[src/rtl/spi_controller.sv]
// SPI mode-0 master: one BYTE_W word per accepted start, MSB first, with an
// optional chip-select hold (HELD) so several words can share one CSN-low burst.
//
// Handshake: a request is taken on a sys_clk edge where start=1 and ready=1.
// tx_data and keep_cs are sampled on that same edge. While ready=0, start is
// ignored and not queued. rx_valid is a single-cycle strobe; rx_data holds its
// value until the next strobe.
module spi_controller #(
    parameter int BYTE_W   = 8,
    parameter int CLK_DIV  = 6,
    parameter int CS_SETUP = 2
) (
    input  logic              sys_clk,
    input  logic              sys_rst_n,
    input  logic              start,
    input  logic              keep_cs,
    input  logic [BYTE_W-1:0] tx_data,
    output logic              ready,
    output logic              busy,
    output logic [BYTE_W-1:0] rx_data,
    output logic              rx_valid,
    output logic              spi_csn,
    output logic              spi_sck,
    output logic              spi_mosi,
    input  logic              spi_miso,
    output logic [2:0]        dbg_state
);

    localparam int MAX_CNT = (CLK_DIV > CS_SETUP) ? CLK_DIV : CS_SETUP;
    localparam int CNT_W   = $clog2(MAX_CNT + 1);
    localparam int BIT_W   = $clog2(BYTE_W + 1);

    localparam logic [CNT_W-1:0] DIV_LAST = CNT_W'(CLK_DIV - 1);
    localparam logic [CNT_W-1:0] CS_LAST  = CNT_W'(CS_SETUP - 1);
    localparam logic [BIT_W-1:0] BIT_LAST = BIT_W'(BYTE_W - 1);

    localparam logic [2:0] ST_IDLE  = 3'd0;
    localparam logic [2:0] ST_GAP   = 3'd1;
    localparam logic [2:0] ST_LEAD  = 3'd2;
    localparam logic [2:0] ST_LOW   = 3'd3;
    localparam logic [2:0] ST_HIGH  = 3'd4;
    localparam logic [2:0] ST_TRAIL = 3'd5;
    localparam logic [2:0] ST_HELD  = 3'd6;

    logic [2:0]        state_q, state_d;
    logic [CNT_W-1:0]  cnt_q, cnt_d;
    logic [BIT_W-1:0]  bit_q, bit_d;
    logic [BYTE_W-1:0] tx_sh_q, tx_sh_d;
    logic [BYTE_W-1:0] rx_sh_q, rx_sh_d;
    logic              keep_q, keep_d;
    logic              csn_q, csn_d;
    logic              sck_q, sck_d;
    logic              mosi_q, mosi_d;
    logic              ready_q, ready_d;
    logic              busy_q, busy_d;
    logic              rx_valid_q, rx_valid_d;
    logic [BYTE_W-1:0] rx_data_q, rx_data_d;
    logic              miso_s1_q, miso_s2_q;
    logic              accept;

    assign accept = start && ready_q;

    // Next-state and registered-output computation for the transfer sequencer.
    always_comb begin
        state_d    = state_q;
        cnt_d      = cnt_q;
        bit_d      = bit_q;
        tx_sh_d    = tx_sh_q;
        rx_sh_d    = rx_sh_q;
        keep_d     = keep_q;
        csn_d      = csn_q;
        sck_d      = sck_q;
        mosi_d     = mosi_q;
        ready_d    = ready_q;
        busy_d     = busy_q;
        rx_valid_d = 1'b0;
        rx_data_d  = rx_data_q;

        case (state_q)
            ST_IDLE, ST_HELD: begin
                if (accept) begin
                    tx_sh_d = tx_data;
                    keep_d  = keep_cs;
                    mosi_d  = tx_data[BYTE_W-1];
                    csn_d   = 1'b0;
                    ready_d = 1'b0;
                    busy_d  = 1'b1;
                    bit_d   = '0;
                    cnt_d   = '0;
                    // A held CSN already satisfied the lead time on the first word.
                    state_d = (state_q == ST_HELD) ? ST_LOW : ST_LEAD;
                end
            end
            ST_LEAD: begin
                if (cnt_q == CS_LAST) begin
                    cnt_d   = '0;
                    state_d = ST_LOW;
                end else begin
                    cnt_d = cnt_q + CNT_W'(1);
                end
            end
            ST_LOW: begin
                if (cnt_q == DIV_LAST) begin
                    cnt_d   = '0;
                    sck_d   = 1'b1;
                    rx_sh_d = {rx_sh_q[BYTE_W-2:0], miso_s2_q};
                    state_d = ST_HIGH;
                end else begin
                    cnt_d = cnt_q + CNT_W'(1);
                end
            end
            ST_HIGH: begin
                if (cnt_q == DIV_LAST) begin
                    cnt_d = '0;
                    sck_d = 1'b0;
                    if (bit_q == BIT_LAST) begin
                        bit_d      = '0;
                        rx_data_d  = rx_sh_q;
                        rx_valid_d = 1'b1;
                        if (keep_q) begin
                            ready_d = 1'b1;
                            busy_d  = 1'b0;
                            state_d = ST_HELD;
                        end else begin
                            state_d = ST_TRAIL;
                        end
                    end else begin
                        // Rotate rather than shift so MOSI always comes from bit MSB-1.
                        bit_d   = bit_q + BIT_W'(1);
                        tx_sh_d = {tx_sh_q[BYTE_W-2:0], tx_sh_q[BYTE_W-1]};
                        mosi_d  = tx_sh_q[BYTE_W-2];
                        state_d = ST_LOW;
                    end
                end else begin
                    cnt_d = cnt_q + CNT_W'(1);
                end
            end
            ST_TRAIL: begin
                if (cnt_q == CS_LAST) begin
                    cnt_d   = '0;
                    csn_d   = 1'b1;
                    busy_d  = 1'b0;
                    state_d = ST_GAP;
                end else begin
                    cnt_d = cnt_q + CNT_W'(1);
                end
            end
            ST_GAP: begin
                if (cnt_q == CS_LAST) begin
                    cnt_d   = '0;
                    ready_d = 1'b1;
                    state_d = ST_IDLE;
                end else begin
                    cnt_d = cnt_q + CNT_W'(1);
                end
            end
            default: begin
                state_d = ST_IDLE;
                cnt_d   = '0;
                bit_d   = '0;
                keep_d  = 1'b0;
                csn_d   = 1'b1;
                sck_d   = 1'b0;
                ready_d = 1'b1;
                busy_d  = 1'b0;
            end
        endcase
    end

    // Sequencer state and all pad/handshake outputs; reset aborts any transfer.
    always_ff @(posedge sys_clk or negedge sys_rst_n) begin
        if (!sys_rst_n) begin
            state_q    <= ST_IDLE;
            cnt_q      <= '0;
            bit_q      <= '0;
            tx_sh_q    <= '0;
            rx_sh_q    <= '0;
            keep_q     <= 1'b0;
            csn_q      <= 1'b1;
            sck_q      <= 1'b0;
            mosi_q     <= 1'b0;
            ready_q    <= 1'b1;
            busy_q     <= 1'b0;
            rx_valid_q <= 1'b0;
            rx_data_q  <= '0;
        end else begin
            state_q    <= state_d;
            cnt_q      <= cnt_d;
            bit_q      <= bit_d;
            tx_sh_q    <= tx_sh_d;
            rx_sh_q    <= rx_sh_d;
            keep_q     <= keep_d;
            csn_q      <= csn_d;
            sck_q      <= sck_d;
            mosi_q     <= mosi_d;
            ready_q    <= ready_d;
            busy_q     <= busy_d;
            rx_valid_q <= rx_valid_d;
            rx_data_q  <= rx_data_d;
        end
    end

    // Two-flop synchroniser for the asynchronous MISO pad.
    always_ff @(posedge sys_clk or negedge sys_rst_n) begin
        if (!sys_rst_n) begin
            miso_s1_q <= 1'b0;
            miso_s2_q <= 1'b0;
        end else begin
            miso_s1_q <= spi_miso;
            miso_s2_q <= miso_s1_q;
        end
    end

    assign ready     = ready_q;
    assign busy      = busy_q;
    assign rx_data   = rx_data_q;
    assign rx_valid  = rx_valid_q;
    assign spi_csn   = csn_q;
    assign spi_sck   = sck_q;
    assign spi_mosi  = mosi_q;
    assign dbg_state = state_q;

endmodule

[config.mk]
export PLATFORM = ihp-sg13g2
export DESIGN_NAME = spi_controller
export DESIGN_NICKNAME = d
export VERILOG_FILES = /design/src/rtl/spi_controller.sv
export SDC_FILE = /design/constraint.sdc
export NUM_CORES = 1
export LEC_CHECK = 0
export BUFFER_PORTS_ARGS = -buffer_cell sg13g2_buf_1
export CORE_ASPECT_RATIO = 1.1
export CORE_MARGIN = 25
export CORE_UTILIZATION = 57
export CTS_BUF_LIST = sg13g2_buf_4 sg13g2_buf_8 sg13g2_buf_16
export DETAILED_ROUTE_END_ITERATION = 16
export GPL_TIMING_DRIVEN = 0
export PLACE_DENSITY = 0.91
export SETUP_SLACK_MARGIN = 0.15
export SLEW_MARGIN = 20
export SYNTH_ARGS = -nofsm -noshare
export SYNTH_HDL_FRONTEND = slang
export SYNTH_SLANG_ARGS = --single-unit
export TNS_END_PERCENT = 1
[constraint.sdc]
create_clock -name sys_clk -period 1.55 [get_ports sys_clk]
set_clock_uncertainty 0.1 [all_clocks]
set_input_delay 0.0775 -clock sys_clk [delete_from_list [all_inputs] [get_ports sys_clk]]
set_output_delay 0.0775 -clock sys_clk [all_outputs]
set_load 0.01 [all_outputs]
==> metrics, run 1 <==
outcome finished, final reports clean; GR Util All Layers 5.374%; post-synthesis cell count 190; Crit-path slowest cell nor3_1; TritonCTS clock tree done; vias 1612; # IOs 30; Tmin final 1.379 ns; die width around 130 um; slew margin rel. 86.63%; Crit path largest cell delay ~0.29 ns; area used by multi-input combinational logic 1524 um2; Antenna Nets Post-Route 0; total congestion overflow 0; Worst Hold Endpoint tx_sh_q[7]; Syn Nets 203; sequential-to-total area share from yosys stat 55.05%; DP Wirelength 4904 um; NetSw 974.2 uW; Vias/cell between 6 and 7; pwr/cell area slightly above 800 nW/um2; # DRC 0; die height 134.9 um; Reg2Reg Capture Point tx_sh_q[3]; design area 4360 um2; Slew Limit Fails 0; clock transition at the registers of the reported paths 0.04 ns; Leak 147.0 nW; I/O Buffers 29; worst slew pin tran 0.3352 ns; CTS Buf Count 9; drt wl/cell 25.27 um; Area growth syn-to-layout 16.65%; share of total power in sequential cells 55.2%; clock network power share 12.9%; routability congestion estimate about 0.5; type of origin of the critical path register; die area 17160 um2; DP Worst Slack -0.02940 ns; Register Area a little over 2000 um2; CP Capture Type register; path category of the worst min-delay check in -> reg; post-layout net count 267; Required @ worst endpoint between 1.5 and 2 ns; Core Region 6347 um2; Final Core Density slightly below 70%; # rows 22; crit share post-route 88.97%; Fillers 307; n_diodes 0; setup TNS 0 ns; switching part of the total between 20% and 30%; data arrival time of the worst path 1.39 ns; clock root buffer master buf_4; RSZ-0062 raised after global routing true; Int Pwr 2.640 mW; global-route wire length before repair 10260 um; CP top delay family simple AND/OR/NAND/NOR gates; initial core utilization 58.89%; HP Start tx_data[7]; Combinational Power Share 31.9%; Post-Synthesis Cell Area 3738 um2; Syn. warnings 1; Post-Syn Area per Cell 19.67 um2; hold depth 3; Max VDD drop 13560 uV; worst-path maximum fanout 8; wl on Metal2 3587 um; initial DRC count 190; Metal4 wire length 267 um; commonest non-fill, non-tap cells in the layout buf_1 (48), dfrbpq_1 (41), mux2_1 (32); Skew-Pair Late Insertion Delay 0.23 ns; CTS sink count 42; final hold violation count 0; commonest non-fill, non-tap cell in the layout buf_1; initial antenna violation count 0; final-report setup violation count 0; Metal3 WL around 2700 um; placed insts roughly 240; CTS Buffer Depth 2; final worst setup slack 0.1709 ns; cell count of the worst reg-to-reg path 6; Post-Layout Cell Count 258; drt pass-1 iters 4; largest net degree at the start of global routing 9; placed cell areas 4064 um2; vias in the first global route 1630; R2R setup slack 0.17 ns; Fmax 725.1 MHz; Crit Path Class reg -> reg; fraction of layout cells with a size suffix above 1 12.40%; # Max-Cap Violations 0; worst path bufs/invs 1; Tap Count 0; DRT Wirelength 6520 um; crit path cell chain nand2_1, nor3_1, o21ai_1, nand3_1, buf_2, mux2_1; reg2reg start bit_q[0]; post-synth cell types 28; Synth Register Bits 42; H-tree depth 3; max-fanout violation count 0
-- stage by stage --
| step | power [mW] | hold WS, ns |
|---|---|---|
| 2_1_floorplan | 2.785 | 0.009730 |
| 3_3_place_gp | 3.021 | 0.06078 |
| 3_5_place_dp | 3.102 | 0.06363 |
| 4_1_cts | 3.596 | 0.02928 |
| 5_1_grt | 3.805 | 0.01467 |
| 6_report | 3.614 | 0.03354 |
-- logic make-up after synthesis --
| logic type | Yosys count | synth area share [%] |
|---|---|---|
| and+or+nand+nor | 49 | 12.09 |
| DFF | 42 | 55.05 |
| buffers and inverters | 22 | 4.563 |
| xor gates and xnor gates | 4 | 1.553 |
| muxes | 33 | 16.07 |
| AOI/OAI and AO/OA | 40 | 10.68 |
-- what timing repair did --
action / CTS / global route
gates cloned: 0 / 0
hold buffers: 3 / 0
setup endpoints to repair: 24 / 25
resized for setup: 10 / 7
setup buffers: 0 / 5
pin swaps: 0 / 1
hold endpoints to repair: 3 / 0
-- worst max-delay path by stage --
| stage | startpoint | endpoint | slack, ns | cells after the start |
|---|---|---|---|---|
| finish | bit_q[0] | tx_sh_q[3] | 0.17 | 6 |
| global route | bit_q[0] | tx_sh_q[6] | 0.11 | 6 |
| CTS | dbg_state[1] | dbg_state[1] | 0.14 | 7 |
| detailed placement | dbg_state[1] | rx_data[1] | -0.03 | 8 |
| global placement | cnt_q[2] | rx_sh_q[1] | 0.15 | 4 |
| floorplan | dbg_state[2] | rx_sh_q[0] | 0.29 | 4 |
-- Yosys cell counts (all sizes together) --
master / instances / share of area, %
nand3b: 2 / 0.68
nand2b: 3 / 0.73
a221oi: 3 / 1.2
o21ai: 15 / 3.6
nor4: 3 / 1.2
nor2: 10 / 1.9
a21oi: 14 / 3.4
nand2: 8 / 1.6
or3: 1 / 0.34
a21o: 3 / 1.0
xor2: 4 / 1.6
a22oi: 5 / 1.5
or2: 1 / 0.24
nand3: 5 / 1.2
nor3: 6 / 1.7
or4: 1 / 0.39
nor2b: 6 / 1.5
dfrbpq: 42 / 55
and2: 3 / 0.73
mux2: 33 / 16
inv: 11 / 1.6
buf: 11 / 3.0
-- state kept, by name, summed over array words and instances, names as in the netlist, 3 cells and up --
register and flops:
rx_data 8, cnt_q 3, rx_sh_q 8, tx_sh_q 8, bit_q 4, dbg_state 3
-- area by class of cell --
type	count	share of cell area, %
Timing Repair Buffer	53	10.07
Sequential cell	42	47.23
Inverter	11	1.415
Multi-Input combinational cell	126	34.96
Clock buffer	9	2.996
Clock inverter	6	0.7491
Buffer	11	2.580
-- tightest hold or removal path, delay by kind of cell --
family | cells | cell delay, ns
muxes | 2 | 0.17
buffers and inverters | 1 | 0.05
-- power by group through the flow --
stage | clock network [mW] | registers, mW | logic, mW
floorplan | 0 | 1.99 | 0.795
global placement | 0 | 2.00 | 1.02
detailed placement | 0 | 2.01 | 1.09
CTS | 0.480 | 1.99 | 1.12
global route | 0.517 | 2.02 | 1.27
finish | 0.466 | 1.99 | 1.15
-- metal layers --
layer	track usage [%]	share of wire, %	vias to the layer above
Metal4	0.05528	4.1	0
Metal3	7.915	41	62
Metal5	0	0	-
Metal2	14.32	55	714
Metal1	-	-	836
No activity file was read; power rests on OpenSTA's default activity.
==> run 2: changes to the inputs <==
--- a/config.mk
+++ b/config.mk
@@ -11,4 +11,5 @@
 export CORE_UTILIZATION = 57
 export CTS_BUF_LIST = sg13g2_buf_4 sg13g2_buf_8 sg13g2_buf_16
+export CTS_CLUSTER_DIAMETER = 50
 export DETAILED_ROUTE_END_ITERATION = 16
 export GPL_TIMING_DRIVEN = 0
==> constraint.sdc (replaced) <==
create_clock -name sys_clk -period 1.55 [get_ports sys_clk]
set_clock_uncertainty 0.1 [all_clocks]
set_input_delay 0.155 -clock sys_clk [delete_from_list [all_inputs] [get_ports sys_clk]]
set_output_delay 0.155 -clock sys_clk [all_outputs]
set_load 0.01 [all_outputs]
==> run 2 against run 1 <==
  * Register-to-register slack barely moved
  * Core utilization decreased by 0.51 points
  * Design area shrank 0.75%
  * Critical path depth unchanged
  * Global-route usage about the same
==> metrics, run 2 (same netlist as run 1, synthesis figures left out) <==
Area growth syn-to-layout 15.78% (was 16.65%); GR Util All Layers 5.357% (was 5.374%); crit share post-route 88.87% (was 88.97%); initial DRC count 187 (was 190); n_diodes 0 (unchanged); initial antenna violation count 0 (unchanged); design area 4327 um2 (was 4360 um2); largest net degree at the start of global routing 9 (unchanged); Int Pwr 2.637 mW (was 2.640 mW); vias 1623 (was 1612); CP Capture Type register (unchanged); H-tree depth 3 (unchanged); placed cell areas 4064 um2 (unchanged); CTS Buffer Depth 2 (unchanged); data arrival time of the worst path 1.39 ns (about the same); Post-Layout Cell Count 256 (was 258); final worst setup slack 0.1725 ns (was 0.1709 ns); final-report setup violation count 0 (unchanged); outcome finished, final reports clean (unchanged); worst-path maximum fanout 8 (unchanged); setup TNS 0 ns (unchanged); # rows 22 (unchanged); initial core utilization 58.89% (unchanged); Metal3 WL 2626 um (was 2665 um); commonest non-fill, non-tap cell in the layout buf_1 (unchanged); Reg2Reg Capture Point tx_sh_q[3] (unchanged); Tap Count 0 (unchanged); clock transition at the registers of the reported paths 0.04 ns (about the same); switching part of the total 26.84% (was 26.95%); Metal4 wire length 317 um (was 267 um); clock network power share 12.9% (about the same); R2R setup slack 0.17 ns (about the same); Skew-Pair Late Insertion Delay 0.23 ns (about the same); Combinational Power Share 31.8% (was 31.9%); TritonCTS clock tree done (unchanged); reg2reg start bit_q[0] (unchanged); routability congestion estimate 0.4884 (unchanged); fraction of layout cells with a size suffix above 1 12.50% (was 12.40%); total congestion overflow 0 (unchanged); drt pass-1 iters 4 (unchanged); RSZ-0062 raised after global routing true (unchanged); CTS Buf Count 9 (unchanged); die height 134.9 um (unchanged); Crit path largest cell delay 0.29 ns (about the same); Final Hold Slack 0.01905 ns (was 0.03354 ns); cell count of the worst reg-to-reg path 6 (unchanged); NetSw 967.5 uW (was 974.2 uW); post-layout net count 265 (was 267); placed insts 235 (unchanged); DP Wirelength 4904 um (unchanged); path category of the worst min-delay check in -> reg (unchanged); # IOs 30 (unchanged); Vias/cell 6.340 (was 6.248); clock root buffer master buf_4 (unchanged); worst slew pin tran 0.3331 ns (was 0.3352 ns); slew margin rel. 86.71% (was 86.63%); I/O Buffers 29 (unchanged); worst setup path endpoint tx_sh_q[3] (unchanged); vias in the first global route 1619 (was 1630); # Max-Cap Violations 0 (unchanged); CTS sink count 42 (unchanged); Crit Path Class reg -> reg (unchanged); share of total power in sequential cells 55.3% (was 55.2%); Antenna Nets Post-Route 0 (unchanged); Max VDD drop 15130 uV (was 13560 uV); Critical path origin bit_q[0] (unchanged); Tmin final 1.378 ns (was 1.379 ns); Slew Limit Fails 0 (unchanged); Required @ worst endpoint 1.56 ns (about the same); drt wl/cell 25.32 um (was 25.27 um); uppermost layer routed Metal5 (was Metal4); Core Region 6347 um2 (unchanged); final hold violation count 0 (unchanged); Crit path depth 6 (unchanged); wl on Metal2 3535 um (was 3587 um); crit path cell chain nand2_1, nor3_1, o21ai_1, nand3_1, buf_2, mux2_1 (unchanged); CP top delay family simple AND/OR/NAND/NOR gates (unchanged); die width 127.2 um (unchanged); global-route wire length before repair 10220 um (was 10260 um); Fmax 726.0 MHz (was 725.1 MHz); worst path bufs/invs 1 (unchanged); Leak 148.2 nW (was 147.0 nW); max-fanout violation count 0 (unchanged); pwr/cell area 833.1 nW/um2 (was 829.0 nW/um2); DRT Wirelength 6482 um (was 6520 um); die area 17160 um2 (unchanged); commonest non-fill, non-tap cells in the layout buf_1 (48), dfrbpq_1 (41), mux2_1 (32) (unchanged); DP Worst Slack -0.02940 ns (unchanged); Crit-path slowest cell nor3_1 (unchanged); type of origin of the critical path register (unchanged); # DRC 0 (unchanged)
[run 2: layout make-up]
class,instances,area (um2)
sequential,42,2059
fill,310,2019
multi-input combinational,126,1524
timing repair buffer,51,406.4
clock buffer,9,130.6
buffer,11,112.5
inverter,11,61.69
clock inverter,6,32.66
[run 2: timing repair]
| item | CTS | global route |
|---|---|---|
| endpoints found under the setup margin | 24 | 25 |
| hold endpoints to repair | 1 | 0 |
| pin swaps | 0 | 1 |
| setup buffers | 0 | 5 |
| gates cloned | 0 | 0 |
| resized for setup | 10 | 7 |
| hold buffers | 1 | 0 |
[run 2: power groups by stage]
stage | Combinational [mW] | Clock [mW] | Sequential [mW]
2_1_floorplan | 0.795 | 0 | 1.99
3_3_place_gp | 1.02 | 0 | 2.00
3_5_place_dp | 1.09 | 0 | 2.01
4_1_cts | 1.12 | 0.480 | 1.99
5_1_grt | 1.26 | 0.517 | 2.02
6_report | 1.15 | 0.463 | 2.00
[run 2: metal layers]
| layer | vias up | global-route usage, % |
|---|---|---|
| Metal5 | - | 0 |
| Metal4 | 2 | 0.05528 |
| Metal1 | 833 | - |
| Metal2 | 716 | 14.29 |
| Metal3 | 72 | 7.873 |
[run 2: metrics by stage]
step	util (%)	power, mW
finish	68.18	3.605
global placement	62.21	3.021
floorplan	-	2.785
global route	68.18	3.802
detailed placement	64.04	3.102
CTS	67.27	3.593
[run 2: how the worst min path moves through the flow]
stage / from / slack, ns / cells past startpoint / endpoint
finish: keep_cs / 0.02 / 3 / keep_q
global route: keep_cs / 0.02 / 3 / keep_q
CTS: keep_cs / 0.01 / 3 / keep_q
detailed placement: miso_s1_q / 0.09 / 0 / miso_s2_q
global placement: miso_s1_q / 0.08 / 0 / miso_s2_q
floorplan: miso_s1_q / 0.08 / 0 / miso_s2_q
[run 2: worst register-to-register path, stage delays in order, from the launching register on]
cell and delay [ns]:
dfrbpq_1 0.22, nand2_1 0.10, nor3_1 0.29, o21ai_1 0.14, nand3_1 0.07, buf_2 0.15
mux2_1 0.19
==> run 3: changes to the inputs <==
- BUFFER_PORTS_ARGS: -buffer_cell sg13g2_buf_1 -> default
- CORE_UTILIZATION: 57 -> 61
- CTS_CLUSTER_DIAMETER: 50 -> 100
- DONT_BUFFER_PORTS: default -> 1
==> run 3 against run 2 <==
  * The flow now finishes with violations (max-fanout violations)
  * Sequential share of layout area up 1.9 points
  * Register-to-register slack better by 0.02 ns
  * Power up 0.20%
  * Die area down 4.1%
  * Critical endpoint unchanged
  * Largest cell class unchanged
  * Highest routed layer is now Metal4
==> metrics, run 3 (same netlist as run 1, synthesis figures left out) <==
Crit path depth 8 (was 6); GR Util All Layers 5.584% (was 5.357%); die width 124.6 um (was 127.2 um); Area growth syn-to-layout 11.46% (was 15.78%); final-report setup violation count 0 (unchanged); max-fanout violation count 1 (was 0); # rows 21 (was 22); placed cell areas 3803 um2 (was 4064 um2); worst path bufs/invs 5 (was 1); global-route wire length before repair 10270 um (was 10220 um); die height 132.1 um (was 134.9 um); DP Wirelength 4653 um (was 4904 um); I/O Buffers 0 (was 29); commonest non-fill, non-tap cells in the layout dfrbpq_1 (39), mux2_1 (32), inv_1 (16) (was buf_1 (48), dfrbpq_1 (41), mux2_1 (32)); crit path cell chain buf_2, buf_2, inv_2, nand2_1, buf_1, buf_2, mux2_1, mux2_1 (was nand2_1, nor3_1, o21ai_1, nand3_1, buf_2, mux2_1); # IOs 30 (unchanged); drt wl/cell 28.22 um (was 25.32 um); Skew-Pair Late Insertion Delay 0.22 ns (was 0.23 ns); H-tree depth 3 (unchanged); Core Region 5868 um2 (was 6347 um2); CTS sink count 42 (unchanged); n_diodes 0 (unchanged); CTS Buf Count 9 (unchanged); largest net degree at the start of global routing 43 (was 9); Crit-path slowest cell dfrbpq_1 (was nor3_1); initial DRC count 292 (was 187); DP Worst Slack -0.1026 ns (was -0.02940 ns); initial core utilization 63.70% (was 58.89%); vias in the first global route 1526 (was 1619); design area 4166 um2 (was 4327 um2); vias 1552 (was 1623); Metal4 wire length 383 um (was 317 um); cell count of the worst reg-to-reg path 8 (was 6); failing checks max-fanout violations; CP top delay family buffers and inverters (was simple AND/OR/NAND/NOR gates); Fmax 736.2 MHz (was 726.0 MHz); Crit path largest cell delay 0.21 ns (was 0.29 ns); type of origin of the critical path register (unchanged); # Max-Cap Violations 0 (unchanged); setup TNS 0 ns (unchanged); Final Hold Slack 0.04260 ns (was 0.01905 ns); R2R setup slack 0.19 ns (was 0.17 ns); outcome complete, but fails checks (was finished, final reports clean); RSZ-0062 raised after global routing true (unchanged); wl on Metal2 3437 um (was 3535 um); fraction of layout cells with a size suffix above 1 16.44% (was 12.50%); Required @ worst endpoint 1.55 ns (was 1.56 ns); DRT Wirelength 6349 um (was 6482 um); reg2reg start dbg_state[0] (was bit_q[0]); worst slew pin tran 0.2594 ns (was 0.3331 ns); Max VDD drop 6545 uV (was 15130 uV); Antenna Nets Post-Route 0 (unchanged); Slew Limit Fails 0 (unchanged); slew margin rel. 89.65% (was 86.71%); commonest non-fill, non-tap cell in the layout dfrbpq_1 (was buf_1); worst setup path endpoint tx_sh_q[3] (unchanged); die area 16460 um2 (was 17160 um2); CTS Buffer Depth 2 (unchanged); data arrival time of the worst path 1.36 ns (was 1.39 ns); total congestion overflow 0 (unchanged); Tmin final 1.358 ns (was 1.378 ns); CP Capture Type register (unchanged); Crit path top cell by count buf_2; # DRC 0 (unchanged); clock root buffer master buf_4 (unchanged); final hold violation count 0 (unchanged); Final Core Density 71.00% (was 68.18%); drt pass-1 iters 4 (unchanged); Leak 136.4 nW (was 148.2 nW); Vias/cell 6.898 (was 6.340); TritonCTS clock tree done (unchanged); post-layout net count 234 (was 265); worst-path maximum fanout 8 (unchanged); Tap Count 0 (unchanged); initial antenna violation count 0 (unchanged); Metal3 WL 2527 um (was 2626 um); pwr/cell area 867.1 nW/um2 (was 833.1 nW/um2); path category of the worst min-delay check in -> async (was in -> reg); clock transition at the registers of the reported paths 0.04 ns (about the same); routability congestion estimate 0.4959 (was 0.4884); Reg2Reg Capture Point tx_sh_q[3] (unchanged); Crit Path Class reg -> reg (unchanged); final worst setup slack 0.1917 ns (was 0.1725 ns); Critical path origin dbg_state[0] (was bit_q[0]); crit share post-route 87.63% (was 88.87%)
[run 3: layer usage]
layer   share of wire [%]  up-vias  global-route usage (%)
Metal1                  -      767                       -
Metal2                 54      696                   15.49
Metal3                 40       89                   7.757
Metal4                6.0        0                 0.02806
Metal5                  0        -                       0
[run 3: area by class of cell]
type	instances	area, um2
clock buffer	9	130.6
fill	240	1702
clock inverter	6	32.66
multi-input combinational	126	1531
inverter	11	61.69
buffer	11	112.5
sequential	42	2063
timing repair buffer	20	234.1
[run 3: repair_timing]
action / CTS / global route
hold buffers: 3 / 1
pin swaps: 0 / 2
setup buffers: 1 / 6
resized for setup: 9 / 11
setup endpoints to repair: 27 / 32
hold endpoints to repair: 45 / 42
gates cloned: 0 / 0
[run 3: stage by stage]
step	instances	power [mW]
6_report	225	3.612
5_1_grt	225	3.813
4_1_cts	218	3.538
3_5_place_dp	199	3.043
3_3_place_gp	190	2.943
2_1_floorplan	190	2.785
[run 3: worst min path at each step]
stage | from | to | slack [ns] | cells after the start
global route | sys_rst_n | cnt_q[0] | 0.02 | 1
detailed placement | miso_s1_q | miso_s2_q | 0.08 | 0
CTS | sys_rst_n | miso_s1_q | -0.07 | 0
global placement | miso_s1_q | miso_s2_q | 0.08 | 0
finish | sys_rst_n | miso_s2_q | 0.04 | 1
floorplan | miso_s1_q | miso_s2_q | 0.08 | 0
[run 3: power by group]
part / internal [mW] / total, mW / switching, mW
logic: 0.534 / 1.12 / 0.587
clock network: 0.225 / 0.460 / 0.236
registers: 1.88 / 2.03 / 0.154
[run 3: worst reg2reg max path: stages (launching register included)]
cell and delay, ns:
dfrbpq_1 0.21, buf_2 0.09, buf_2 0.13, inv_2 0.10, nand2_1 0.05, buf_1 0.09, buf_2 0.15, mux2_1 0.20
mux2_1 0.12
